===== config.mk =====
export PLATFORM = asap7
export DESIGN_NAME = chess_turn_ctrl_flat
export DESIGN_NICKNAME = d
export VERILOG_FILES = /design/src/rtl/chess_turn_ctrl_if.sv /design/src/rtl/chess_turn_ctrl.sv /design/src/flat_wrapper.sv
export SDC_FILE = /design/constraint.sdc
export NUM_CORES = 1
export LEC_CHECK = 0
export BUFFER_PORTS_ARGS = -buffer_cell BUFx3_ASAP7_75t_R
export CORE_MARGIN = 1
export CORE_UTILIZATION = 35
export CORNER = TC
export CTS_CLUSTER_DIAMETER = 15
export CTS_CLUSTER_SIZE = 16
export DETAILED_ROUTE_END_ITERATION = 8
export PLACE_DENSITY = 0.67
export SLEW_MARGIN = 20
export SYNTH_ARGS = -nofsm -noshare
export SYNTH_HDL_FRONTEND = slang
export SYNTH_SLANG_ARGS = --single-unit

===== constraint.sdc =====
# times in ps, capacitances in fF
create_clock -name clk -period 400 [get_ports clk]
set_input_delay 100 -clock clk [delete_from_list [all_inputs] [get_ports clk]]
set_output_delay 100 -clock clk [all_outputs]
set_load 3 [all_outputs]

===== src/rtl/chess_turn_ctrl_if.sv =====
`default_nettype none
// ============================================================================
// Module      : chess_turn_ctrl_if
// Description : Mouse/board bundle between the board decode, the turn
//               sequencer (slave) and the board logic.
// Revision    : 1.0 - initial release
// ============================================================================
interface chess_turn_ctrl_if;
    logic        mouse_left;
    logic [5:0]  mouse_square;
    logic        mouse_on_board;
    logic [3:0]  square_code;
    logic [63:0] possible_moves;
    logic        pick_piece;
    logic        place_piece;
    logic [5:0]  sel_square;
    logic [5:0]  target_square;
    logic        sel_active;
    logic        turn;
    logic [9:0]  move_count;
    logic        illegal;
    logic        timeout;

    modport master (
        output mouse_left, mouse_square, mouse_on_board, square_code, possible_moves,
        input  pick_piece, place_piece, sel_square, target_square, sel_active,
               turn, move_count, illegal, timeout
    );

    modport slave (
        input  mouse_left, mouse_square, mouse_on_board, square_code, possible_moves,
        output pick_piece, place_piece, sel_square, target_square, sel_active,
               turn, move_count, illegal, timeout
    );
endinterface
`default_nettype wire


===== src/rtl/chess_turn_ctrl.sv =====
`default_nettype none
// ============================================================================
// Module      : chess_turn_ctrl
// Description : Turns synchronised LMB clicks on board squares into
//               pick/place pulses, enforcing side-to-move and legal targets.
//               Define SEL_TIMEOUT_EN to auto-cancel a held piece.
// Revision    : 1.0 - initial release
// ============================================================================
module chess_turn_ctrl #(
    parameter int          SYNC_STAGES    = 2,
    parameter int          MOVES_LAT      = 2,
    parameter int unsigned TIMEOUT_CYCLES = 650_000_000
) (
    input  wire              clk,
    input  wire              rst,
    chess_turn_ctrl_if.slave bus
);

    localparam int             c_WAIT_W    = (MOVES_LAT > 1) ? $clog2(MOVES_LAT) : 1;
    localparam [c_WAIT_W-1:0]  c_WAIT_LOAD = c_WAIT_W'(MOVES_LAT - 1);

    typedef enum logic [2:0] {
        S_IDLE   = 3'd0,
        S_PICK   = 3'd1,
        S_WAIT   = 3'd2,
        S_HOLD   = 3'd3,
        S_PLACE  = 3'd4,
        S_CANCEL = 3'd5,
        S_TOUT   = 3'd6
    } state_t;

    logic [SYNC_STAGES-1:0] r_sync;
    logic                   r_sync_last;
    logic                   r_evt;
    state_t                 r_state;
    logic [c_WAIT_W-1:0]    r_wait_cnt;
    logic                   r_pick;
    logic                   r_place;
    logic [5:0]             r_sel_square;
    logic [5:0]             r_target;
    logic                   r_sel_active;
    logic                   r_turn;
    logic [9:0]             r_move_count;
    logic                   r_illegal;
    logic                   w_click;
    logic                   w_own_piece;

    assign w_click     = r_evt & bus.mouse_on_board;
    assign w_own_piece = (bus.square_code != 4'h0) && (bus.square_code[3] == r_turn);

    // Rising edge of the synchronised button, registered so it is a clean 1-cycle event
    always_ff @(posedge clk or negedge rst) begin
        if (!rst) begin
            r_sync      <= '0;
            r_sync_last <= 1'b0;
            r_evt       <= 1'b0;
        end else begin
            r_sync      <= {r_sync[SYNC_STAGES-2:0], bus.mouse_left};
            r_sync_last <= r_sync[SYNC_STAGES-1];
            r_evt       <= r_sync[SYNC_STAGES-1] & ~r_sync_last;
        end
    end

`ifdef SEL_TIMEOUT_EN
    localparam logic [31:0] c_TMO_LAST = 32'(TIMEOUT_CYCLES - 1);
    logic [31:0] r_tmo_cnt;
    logic        r_timeout;
    assign bus.timeout = r_timeout;
`else
    logic w_unused_tmo;
    assign w_unused_tmo = ^TIMEOUT_CYCLES;
    assign bus.timeout  = 1'b0;
`endif

    // Pulse outputs are registered on entry to the state that owns them
    always_ff @(posedge clk or negedge rst) begin
        if (!rst) begin
            r_state      <= S_IDLE;
            r_wait_cnt   <= '0;
            r_pick       <= 1'b0;
            r_place      <= 1'b0;
            r_sel_square <= '0;
            r_target     <= '0;
            r_sel_active <= 1'b0;
            r_turn       <= 1'b0;
            r_move_count <= '0;
            r_illegal    <= 1'b0;
`ifdef SEL_TIMEOUT_EN
            r_tmo_cnt    <= '0;
            r_timeout    <= 1'b0;
`endif
        end else begin
            r_pick    <= 1'b0;
            r_place   <= 1'b0;
            r_illegal <= 1'b0;
`ifdef SEL_TIMEOUT_EN
            r_timeout <= 1'b0;
`endif
            case (r_state)
                S_IDLE: begin
                    if (w_click && w_own_piece) begin
                        r_sel_square <= bus.mouse_square;
                        r_pick       <= 1'b1;
                        r_sel_active <= 1'b1;
                        r_state      <= S_PICK;
                    end
                end
                S_PICK: begin
                    r_wait_cnt <= c_WAIT_LOAD;
                    r_state    <= S_WAIT;
                end
                S_WAIT: begin
                    if (r_wait_cnt == '0) begin
                        r_state <= S_HOLD;
`ifdef SEL_TIMEOUT_EN
                        r_tmo_cnt <= '0;
`endif
                    end else begin
                        r_wait_cnt <= r_wait_cnt - 1'b1;
                    end
                end
                S_HOLD: begin
`ifdef SEL_TIMEOUT_EN
                    r_tmo_cnt <= r_tmo_cnt + 32'd1;
`endif
                    if (w_click) begin
                        if (bus.possible_moves[bus.mouse_square]) begin
                            r_target     <= bus.mouse_square;
                            r_place      <= 1'b1;
                            r_sel_active <= 1'b0;
                            r_turn       <= ~r_turn;
                            if (r_move_count != 10'h3FF)
                                r_move_count <= r_move_count + 10'd1;
                            r_state      <= S_PLACE;
                        end else if (bus.mouse_square == r_sel_square) begin
                            r_target     <= r_sel_square;
                            r_place      <= 1'b1;
                            r_sel_active <= 1'b0;
                            r_state      <= S_CANCEL;
                        end else begin
                            r_illegal <= 1'b1;
                        end
                    end
`ifdef SEL_TIMEOUT_EN
                    else if (r_tmo_cnt == c_TMO_LAST) begin
                        r_timeout <= 1'b1;
                        r_state   <= S_TOUT;
                    end
`endif
                end
                // Timeout announced last cycle; now put the piece back
                S_TOUT: begin
                    r_target     <= r_sel_square;
                    r_place      <= 1'b1;
                    r_sel_active <= 1'b0;
                    r_state      <= S_CANCEL;
                end
                S_PLACE, S_CANCEL: begin
                    r_state <= S_IDLE;
                end
                default: begin
                    r_state <= S_IDLE;
                end
            endcase
        end
    end

    assign bus.pick_piece    = r_pick;
    assign bus.place_piece   = r_place;
    assign bus.sel_square    = r_sel_square;
    assign bus.target_square = r_target;
    assign bus.sel_active    = r_sel_active;
    assign bus.turn          = r_turn;
    assign bus.move_count    = r_move_count;
    assign bus.illegal       = r_illegal;

endmodule
`default_nettype wire

===== src/flat_wrapper.sv =====
// flat-port wrapper written by rule: the top's interface ports become plain ports
module chess_turn_ctrl_flat 
#(
    parameter int          SYNC_STAGES    = 2,
    parameter int          MOVES_LAT      = 2,
    parameter int unsigned TIMEOUT_CYCLES = 650_000_000
)
  (clk, rst, bus_mouse_left, bus_mouse_square, bus_mouse_on_board, bus_square_code, bus_possible_moves, bus_pick_piece, bus_place_piece, bus_sel_square, bus_target_square, bus_sel_active, bus_turn, bus_move_count, bus_illegal, bus_timeout);
  chess_turn_ctrl_if bus_i ();
  input  wire clk;
  input  wire rst;
  input wire logic [$bits(bus_i.mouse_left)-1:0] bus_mouse_left;
  input wire logic [$bits(bus_i.mouse_square)-1:0] bus_mouse_square;
  input wire logic [$bits(bus_i.mouse_on_board)-1:0] bus_mouse_on_board;
  input wire logic [$bits(bus_i.square_code)-1:0] bus_square_code;
  input wire logic [$bits(bus_i.possible_moves)-1:0] bus_possible_moves;
  output wire logic [$bits(bus_i.pick_piece)-1:0] bus_pick_piece;
  output wire logic [$bits(bus_i.place_piece)-1:0] bus_place_piece;
  output wire logic [$bits(bus_i.sel_square)-1:0] bus_sel_square;
  output wire logic [$bits(bus_i.target_square)-1:0] bus_target_square;
  output wire logic [$bits(bus_i.sel_active)-1:0] bus_sel_active;
  output wire logic [$bits(bus_i.turn)-1:0] bus_turn;
  output wire logic [$bits(bus_i.move_count)-1:0] bus_move_count;
  output wire logic [$bits(bus_i.illegal)-1:0] bus_illegal;
  output wire logic [$bits(bus_i.timeout)-1:0] bus_timeout;
  assign bus_i.mouse_left = bus_mouse_left;
  assign bus_i.mouse_square = bus_mouse_square;
  assign bus_i.mouse_on_board = bus_mouse_on_board;
  assign bus_i.square_code = bus_square_code;
  assign bus_i.possible_moves = bus_possible_moves;
  assign bus_pick_piece = bus_i.pick_piece;
  assign bus_place_piece = bus_i.place_piece;
  assign bus_sel_square = bus_i.sel_square;
  assign bus_target_square = bus_i.target_square;
  assign bus_sel_active = bus_i.sel_active;
  assign bus_turn = bus_i.turn;
  assign bus_move_count = bus_i.move_count;
  assign bus_illegal = bus_i.illegal;
  assign bus_timeout = bus_i.timeout;
  chess_turn_ctrl #(.SYNC_STAGES(SYNC_STAGES), .MOVES_LAT(MOVES_LAT), .TIMEOUT_CYCLES(TIMEOUT_CYCLES)) u_core (.clk(clk), .rst(rst), .bus(bus_i));
endmodule

# [Word level (Yosys, flattened, before mapping)]
# Cells that the tools add are included.
[totals] register_bits=35 latchBits=0 ram_bits=0 mem_bits_ro=0 inputBits=78 out_inout_bits=28 wordCells=73 memories=0
[op_classes] add_sub_neg=2 mul=0 n_div=0 order_cmp=1 n_eq_ne=11 n_shift=0 muxes=29 n_bitwise=4 n_reduce_logical=13
[op_table] cell="$mux 6" n=3
[op_table] cell="$mux 1" n=15
[op_table] cell="$mux 3" n=5
[op_table] cell="$pmux 3 s5" n=1
[op_table] cell="$pmux 6 s2" n=1
[op_table] cell="$reduce_and 4->1" n=3
[op_table] cell="$add 10x1->10 const B" n=1
[op_table] cell="$ne 10x10->1 const B" n=1
[op_table] cell="$lt 6x7->1 const B" n=1
[op_table] cell="$bmux 1 s6" n=1
[op_table] cell="$eq 3x2->1 const B" n=2
[op_table] cell="$eq 6x6->1" n=1
[op_table] cell="$reduce_and 3->1" n=2
[op_table] cell="$ne 2x1->1 const B" n=2
[op_table] cell="$pmux 1 s2" n=2
[op_table] cell="$reduce_bool 2->1" n=2
[op_table] cell="$reduce_bool 4->1" n=1
[op_table] cell="$eq 3x1->1 const B" n=1
[op_table] cell="$eq 3x3->1 const B" n=1
[op_table] cell="$logic_not 3->1" n=1
[op_table] cell="$ne 3x1->1 const B" n=1
[op_table] cell="$pmux 1 s3" n=1
[op_table] cell="$reduce_bool 3->1" n=1
[op_table] cell="$and 1x1->1" n=2
[op_table] cell="6 further kinds" n=8

# [Longest topological paths before layout]
# Gate-level depths: netlist of the first run.
[logic_depth] ltp_word=5 depth_mapped=11 mapped_depth_nobuf=8

# [Worst setup path before layout of the first run]
# OpenSTA, ideal clock, no wires.
[synth_path] kind="input-to-reg" start="in bus_mouse_square[0]" end="reg u_core.r_move_count[5], in the netlist u_core.bus.move_count[5]" setup_time_ps=28.3 t_arrival_ps=352.1 required_time_ps=371.7 path_slack_ps=19.5 cell_stages=10 n_path_buf=2 cell_sequence="BUFx3 > INVx1 > AND2x2 > AO33x2 > OAI21x1 > AND4x2 > AOI22x1 > BUFx6f > OR4x1 > XNOR2x1"
[synth_via] elab_chain_len=3
[synth_rtl] element="start: declaration" line="flat_wrapper.sv:13" source="input wire logic [$bits(bus_i.mouse_square)-1:0] bus_mouse_square;"
[synth_rtl] element="$bmux 1 s6" line="chess_turn_ctrl.sv:127" source="if (bus.possible_moves[bus.mouse_square]) begin"
[synth_rtl] element="$mux 1 (implied by the code)" line="chess_turn_ctrl.sv:127"
[synth_rtl] element="$reduce_and 4->1 (no source line)"
[synth_rtl] element="end signal: assignment" line="chess_turn_ctrl.sv:133" source="r_move_count <= r_move_count + 10'd1;"
[synth_rtl] element="end: declaration" line="chess_turn_ctrl.sv:43" source="logic [9:0] r_move_count;"
# Every way passes these cells. The select of a mux whose other input is x is not followed.
# A chain may end at the register's enable or synchronous reset.

# [Worst setup path in the final report of the first run]
[layout_path] start="in bus_mouse_square[1]" end="reg u_core.r_target[5], in the netlist u_core.bus.target_square[5]"
[layout_via] elab_chain_len=5 elab_cells_between_ends=8 cone_classes="eq/ne: 2; mux: 5; reduce/logical: 1"
[layout_rtl] element="$bmux 1 s6" line="chess_turn_ctrl.sv:127"
[layout_rtl] element="$mux 1 (implied by the code)" line="chess_turn_ctrl.sv:127"
[layout_rtl] element="$mux 6" line="chess_turn_ctrl.sv:127"
[layout_rtl] element="$mux 6" line="chess_turn_ctrl.sv:126" source="if (w_click) begin"
[layout_rtl] element="$pmux 6 s2" line="chess_turn_ctrl.sv:99" source="case (r_state)"
[layout_rtl] element="end signal: assignment" line="chess_turn_ctrl.sv:128" source="r_target <= bus.mouse_square;"
[layout_rtl] element="end signal: assignment" line="chess_turn_ctrl.sv:136" source="r_target <= r_sel_square;"
[layout_rtl] element="end signal: assignment" line="chess_turn_ctrl.sv:153" source="r_target <= r_sel_square;"
[layout_rtl] element="end: declaration" line="chess_turn_ctrl.sv:40" source="logic [5:0] r_target;"
# Several ways; a longest one is shown, not always the timed one. The select of a mux whose other input is x is not followed.

==> impl_metrics.env, run 1 <==
export IMPL_status="complete, no violations"
export IMPL_clkPwrFrac_pct=14.7
export IMPL_cp_required_ps=448
export IMPL_cts_sinks=35
export IMPL_hold_depth=1
export IMPL_worstMarginPinSlew_ps=134
export IMPL_clock_latency_ps=54
export IMPL_port_buffers=104
export IMPL_wirelength_um=885
export IMPL_min_to="u_core.r_sync[0]"
export IMPL_max_freq_mhz=2810
export IMPL_layout_common_cells="BUFx3, NAND2x1, INVx1"
export IMPL_cp_max_fo=32
export IMPL_powerDensity_nw_per_um2=9430
export IMPL_post_synth_top_area_fraction_pct=32.6
export IMPL_worst_path_buf_inv=3
export IMPL_worstPathCellList="BUFx3 > INVx11 > NAND2x1 > AO33x2 > OAI21x1 > AND4x2 > AO221x1 > BUFx3 > AND4x1 > AOI21x1"
export IMPL_firstDrtPassIters=4
export IMPL_r2r_cells=8
export IMPL_synthFlopType="DFFASRHQNx1"
export IMPL_p_int_mw=0.313
export IMPL_die_w_um=12.8
export IMPL_cp_top_family="compound AO/OA/AOI/OAI gates"
export IMPL_cap_viol_max_count=0
export IMPL_routedWlPerCell_um=1.65
export IMPL_diodes=0
export IMPL_fin_skew_ps=3.16
export IMPL_synth_cell_type_count=35
export IMPL_cts_buffers=5
export IMPL_crit_path_max_incr_delay_ps=55
export IMPL_async_flop_share_pct=100
export IMPL_min_from="bus_mouse_left"
export IMPL_area_growth_pct=31.8
export IMPL_drive_gt1_share_pct=41.6
export IMPL_clockBufferDepth=2
export IMPL_core_area_sq_um=113
export IMPL_drt_iter0_markers=85
export IMPL_tritoncts="built"
export IMPL_switching_share_pct=38.0
export IMPL_p_switching_mw=0.192
export IMPL_ys_seq_elements=35
export IMPL_r2r_slack_ps=66
export IMPL_setup_tns_ps=0
export IMPL_cts_resized=0
export IMPL_pwr_share_seq_pct=32.2
export IMPL_path_class="in2reg"
export IMPL_endpoint_kind="flip-flop"
export IMPL_grt_pass1_wl_mm=1.46
export IMPL_syn_avg_cell_area_sq_um=0.129
export IMPL_io_pins=106
export IMPL_clkTransAtPathRegs_ps=20
export IMPL_drc_errors=0
export IMPL_final_setup_viol_count=0
export IMPL_grt_pass1_vias=3299
export IMPL_grt_max_degree=36
export IMPL_cpMostUsedCell="BUFx3"
export IMPL_syn_area_sq_um=40.6
export IMPL_cp_slowest_cell="AO221x1"
export IMPL_gr_usage_all_layers_pct=6.81
export IMPL_p_comb_share_pct=53.1
export IMPL_dieHeight_um=12.8
export IMPL_peakVddDrop_mv=4.67
export IMPL_overflow=0
export IMPL_yosys_top_cells_area="DFFASRHQNx1, NAND2x1, AO33x2"
export IMPL_hold_viol=0
export IMPL_r2r_end="u_core.bus.target_square[3]"
export IMPL_ys_seq_area_share_pct=32.6
export IMPL_crit_arrival_ps=404
export IMPL_yosysTopAreaCell="DFFASRHQNx1"
export IMPL_layout_commonest_cell="BUFx3"
export IMPL_syn_inst=316
export IMPL_cts_root_buffer_cell="BUFx4"
export IMPL_period_minus_slack_ps=356
export IMPL_reg2reg_from="u_core.r_state[1]"
export IMPL_wl_m2_um=309
export IMPL_slew_viol_final=0
export IMPL_die_area_sq_um=163
export IMPL_min_period_over_period_pct=89.1
export IMPL_postRouteAntennaNets=0
export IMPL_leakagePower_nw=40.8
export IMPL_rows=39
export IMPL_wl_m4_um=79
export IMPL_dp_hpwl_um=746
export IMPL_rsz0062_at_grt="false"
export IMPL_cts_max_level=2
export IMPL_vias=3198
export IMPL_max_slew_margin_pct=58.2
export IMPL_cts_setup_buffers=0
export IMPL_gp_congestion=0.544
export IMPL_via_per_inst=5.98
export IMPL_wl_m3_um=436
export IMPL_initial_core_util_pct=35.9
export IMPL_yosys_warnings=1
export IMPL_hold_class="in2reg"
export IMPL_cts_hold_buf=0
export IMPL_cp_start_kind="input pin"
export IMPL_power_total_mw=0.505
export IMPL_fin_nets=534
==> final cells by class <==
type | count | area (sq um)
Clock buffer | 8 | 0.933
Sequential cell | 35 | 13.3
Timing Repair Buffer | 119 | 10.6
Tie cell | 36 | 1.57
Tap cell | 78 | 2.27
Multi-Input combinational cell | 216 | 22.8
Fill cell | 606 | 59.6
Inverter | 43 | 2.03
==> Yosys cell counts, types with 5 or more instances <==
library cell / number
DFFASRHQNx1: 35
XOR2x2: 6
OR3x1: 8
AO33x2: 16
AND2x2: 22
BUFx2: 8
NAND2x1: 69
INVx1: 42
OAI21x1: 9
OA31x2: 5
XNOR2x1: 7
AND3x1: 5
OR4x1: 6
NOR2x1: 19
AO21x1: 18
==> worst max path at each step <==
stage | from | to | slack, ps | cells past startpoint
final | bus_mouse_square[1] | u_core.bus.target_square[5] | 44 | 10
after global routing | bus_mouse_square[1] | u_core.bus.target_square[5] | 36 | 10
after CTS | bus_mouse_square[1] | u_core.bus.target_square[5] | 46 | 10
after detailed placement | bus_mouse_square[1] | u_core.bus.target_square[5] | -10 | 10
after global placement | bus_mouse_square[1] | u_core.bus.target_square[5] | -7 | 10
after floorplan | bus_mouse_square[0] | u_core.bus.move_count[5] | 20 | 10
==> logic make-up after synthesis <==
group           count (synthesis)  share of synthesized area [%]
xor+xnor                       15                           6.17
compound gates                 58                           18.1
simple gates                  143                           31.9
buf+inv                        63                           10.9
flops                          35                           32.6
other cells                     2                          0.215
==> state kept, by name, indices dropped and copies added, names as in the netlist, 2 cells and up <==
| signal | count |
|---|---|
| u_core.bus.move_count | 10 |
| u_core.bus.sel_square | 6 |
| u_core.bus.target_square | 6 |
| u_core.r_state | 3 |
| u_core.r_sync | 2 |
==> worst reg2reg max path, stage delays in order (launching register included) <==
cell	delay, ps
DFFASRHQNx1	85
INVx1	34
AND3x1	41
NOR2x1	16
AND5x1	29
AO21x1	41
BUFx3	32
NOR2x1	11
OA31x2	28
==> power by group through the flow <==
| stage | registers, mW | logic, mW | clock network [mW] |
|---|---|---|---|
| floorplan | 0.155 | 0.209 | 0 |
| global placement | 0.165 | 0.267 | 0 |
| detailed placement | 0.165 | 0.270 | 0 |
| CTS | 0.163 | 0.270 | 0.0760 |
| global route | 0.166 | 0.282 | 0.0792 |
| finish | 0.163 | 0.268 | 0.0745 |
==> metrics by stage <==
| step | setup WS [ps] | utilization [%] | cells | area [sq um] | hold WS (ps) |
|---|---|---|---|---|---|
| after floorplan | 19.5 | - | 350 | 42.1 | 46.6 |
| after global placement | -7.03 | 46.5 | 527 | 52.6 | 47.4 |
| after detailed placement | -10.4 | 46.5 | 527 | 52.6 | 47.5 |
| after CTS | 46.0 | 47.3 | 535 | 53.6 | 42.6 |
| after global routing | 35.8 | 47.3 | 535 | 53.6 | 41.0 |
| final | 43.6 | 47.3 | 535 | 53.6 | 44.0 |
==> routing by layer <==
layer	vias to the layer above	track usage [%]	share of wire, %
M5	0	2.91	6.7
M2	1666	13.6	35
M3	187	14.1	49
M6	0	0	0
M1	1275	-	-
M4	70	2.79	8.9
M7	-	0	0
Power figures use the tool's default switching activity.
==> inputs of run 2 (changes only) <==
- clock period: 400 -> 403 ps (I/O delays scaled with it)
==> run 2 against run 1 <==
Effect of this change: first-iteration DRC count increased by 14%; clock power decreased by 0.7%; clock skew decreased by 0.13 ps; worst hold slack improved by 0.64 ps; core utilization unchanged; register-to-register slack improved by 5 ps; highest routed layer unchanged; global-route usage about the same; sequential share of layout area unchanged; clock-buffer cell count unchanged; largest power group unchanged; final area unchanged; sequential cell count unchanged; critical path depth unchanged.
==> impl_metrics.env, run 2 (synthesis gave the netlist of run 1 again) <==
export IMPL_io_pins=106
export IMPL_powerDensity_nw_per_um2=9370
export IMPL_period_minus_slack_ps=357
export IMPL_rsz0062_at_grt="false"
export IMPL_min_period_over_period_pct=88.5
export IMPL_via_per_inst=6.09
export IMPL_multi_input_area_sq_um=22.8
export IMPL_p_switching_mw=0.191
export IMPL_p_int_mw=0.311
export IMPL_cts_setup_buffers=0
export IMPL_peakVddDrop_mv=3.99
export IMPL_slew_viol_final=0
export IMPL_clkPwrFrac_pct=14.7
export IMPL_endpoint_kind="flip-flop"
export IMPL_p_comb_share_pct=53.1
export IMPL_cts_max_level=2
export IMPL_tritoncts="built"
export IMPL_clkTransAtPathRegs_ps=20
export IMPL_vias=3259
export IMPL_cts_buffers=5
export IMPL_dp_hpwl_um=758
export IMPL_layout_commonest_cell="BUFx3"
export IMPL_wirelength_um=904
export IMPL_final_util_pct=47.3
export IMPL_grt_pass1_wl_mm=1.46
export IMPL_cts_root_buffer_cell="BUFx4"
export IMPL_clock_latency_ps=54
export IMPL_final_setup_viol_count=0
export IMPL_postRouteAntennaNets=0
export IMPL_cp_start_kind="input pin"
export IMPL_routedWlPerCell_um=1.69
export IMPL_die_w_um=12.8
export IMPL_switching_share_pct=38.1
export IMPL_largest_register_ffs=10
export IMPL_n_fill_cell=628
export IMPL_worstPathCellList="BUFx3 > INVx11 > NAND2x1 > AO33x2 > OAI21x1 > AND4x2 > AO221x1 > BUFx3 > AND4x1 > AOI21x1"
export IMPL_worst_path_buf_inv=3
export IMPL_clockBufferDepth=2
export IMPL_gr_usage_all_layers_pct=6.80
export IMPL_area_growth_pct=31.8
export IMPL_drc_errors=0
export IMPL_worstMarginPinSlew_ps=134
export IMPL_cts_resized=0
export IMPL_max_freq_mhz=2800
export IMPL_core_area_sq_um=113
export IMPL_dieHeight_um=12.8
export IMPL_overflow=0
export IMPL_layout_common_cells="BUFx3, NAND2x1, INVx1"
export IMPL_hold_viol=0
export IMPL_die_area_sq_um=163
export IMPL_port_buffers=104
export IMPL_cp_max_fo=32
export IMPL_max_slew_margin_pct=58.0
export IMPL_place_inst=527
export IMPL_cpMostUsedCell="BUFx3"
export IMPL_cts_sinks=35
export IMPL_pre_cts_slack_ps=-8.60
export IMPL_cap_viol_max_count=0
export IMPL_cp_slowest_cell="AO221x1"
export IMPL_leakagePower_nw=40.8
export IMPL_rows=39
export IMPL_cp_required_ps=451
export IMPL_hold_class="in2reg"
export IMPL_cp_top_family="compound AO/OA/AOI/OAI gates"
export IMPL_crit_arrival_ps=404
export IMPL_drt_iter0_markers=97
export IMPL_fin_nets=534
export IMPL_diodes=0
export IMPL_cts_hold_buf=0
export IMPL_drive_gt1_share_pct=41.6
export IMPL_crit_path_max_incr_delay_ps=55
export IMPL_finalWorstSetupSlack_ps=46.2
export IMPL_status="complete, no violations"
export IMPL_grt_max_degree=36
export IMPL_stdcell_count=535
export IMPL_firstDrtPassIters=4
export IMPL_regArea_sq_um=13.3
export IMPL_gp_congestion=0.542
export IMPL_grt_pass1_vias=3277
export IMPL_initial_core_util_pct=35.9
export IMPL_fin_skew_ps=3.04
export IMPL_pwr_share_seq_pct=32.1
export IMPL_path_class="in2reg"
## run 2: cell counts in the layout (fill, tap and decap cells not counted)
Identical to the previous run, type by type.
## run 2: through the flow
stage / power (mW) / area [sq um] / setup TNS (ps) / hold slack [ps]
after detailed placement: 0.432 / 52.6 / -21.2 / 47.2
after CTS: 0.506 / 53.6 / 0 / 43.2
final: 0.502 / 53.6 / 0 / 44.7
after global placement: 0.429 / 52.6 / -4.93 / 47.4
after global routing: 0.523 / 53.6 / 0 / 40.6
after floorplan: 0.361 / 42.1 / 0 / 46.6
## run 2: layout make-up
cell class                 count  area share [%]
clock buffer                   8            1.74
multi-input combinational    216            42.7
tap                           78            4.25
timing repair buffer         119            19.9
inverter                      43            3.78
sequential                    35            24.8
tie                           36            2.94
## run 2: metal layers
layer	part of all wire, %	wire (um)	track usage [%]	vias up
M1	-	-	-	1275
M3	49	445	13.8	206
M6	0	0	0	0
M7	0	0	0	-
M2	34	309	13.7	1700
M5	7.1	64	3.26	0
M4	9.4	85	2.67	78
## run 2: path summary, 6_finish.rpt
| check | start | endpoint | slack [ps] | cells after the start |
|---|---|---|---|---|
| setup / recovery | bus_mouse_square[1] | u_core.bus.target_square[5] | 46 | 10 |
| hold / removal | bus_mouse_left | u_core.r_sync[0] | 45 | 1 |
| setup reg to reg | u_core.bus.move_count[0] | u_core.bus.move_count[3] | 71 | 8 |
| hold reg to reg | u_core.r_sync[0] | u_core.r_sync[1] | 47 | 1 |
| max in group asynchronous | rst | u_core.r_sync[1] | 318 | 1 |
| min in group asynchronous | rst | u_core.bus.turn | 57 | 1 |
## run 2: power by group through the flow
stage | logic (mW) | registers (mW) | clock network [mW]
after floorplan | 0.208 | 0.153 | 0
final | 0.267 | 0.161 | 0.0740
after global routing | 0.280 | 0.164 | 0.0789
after CTS | 0.269 | 0.161 | 0.0757
after detailed placement | 0.268 | 0.164 | 0
after global placement | 0.265 | 0.164 | 0
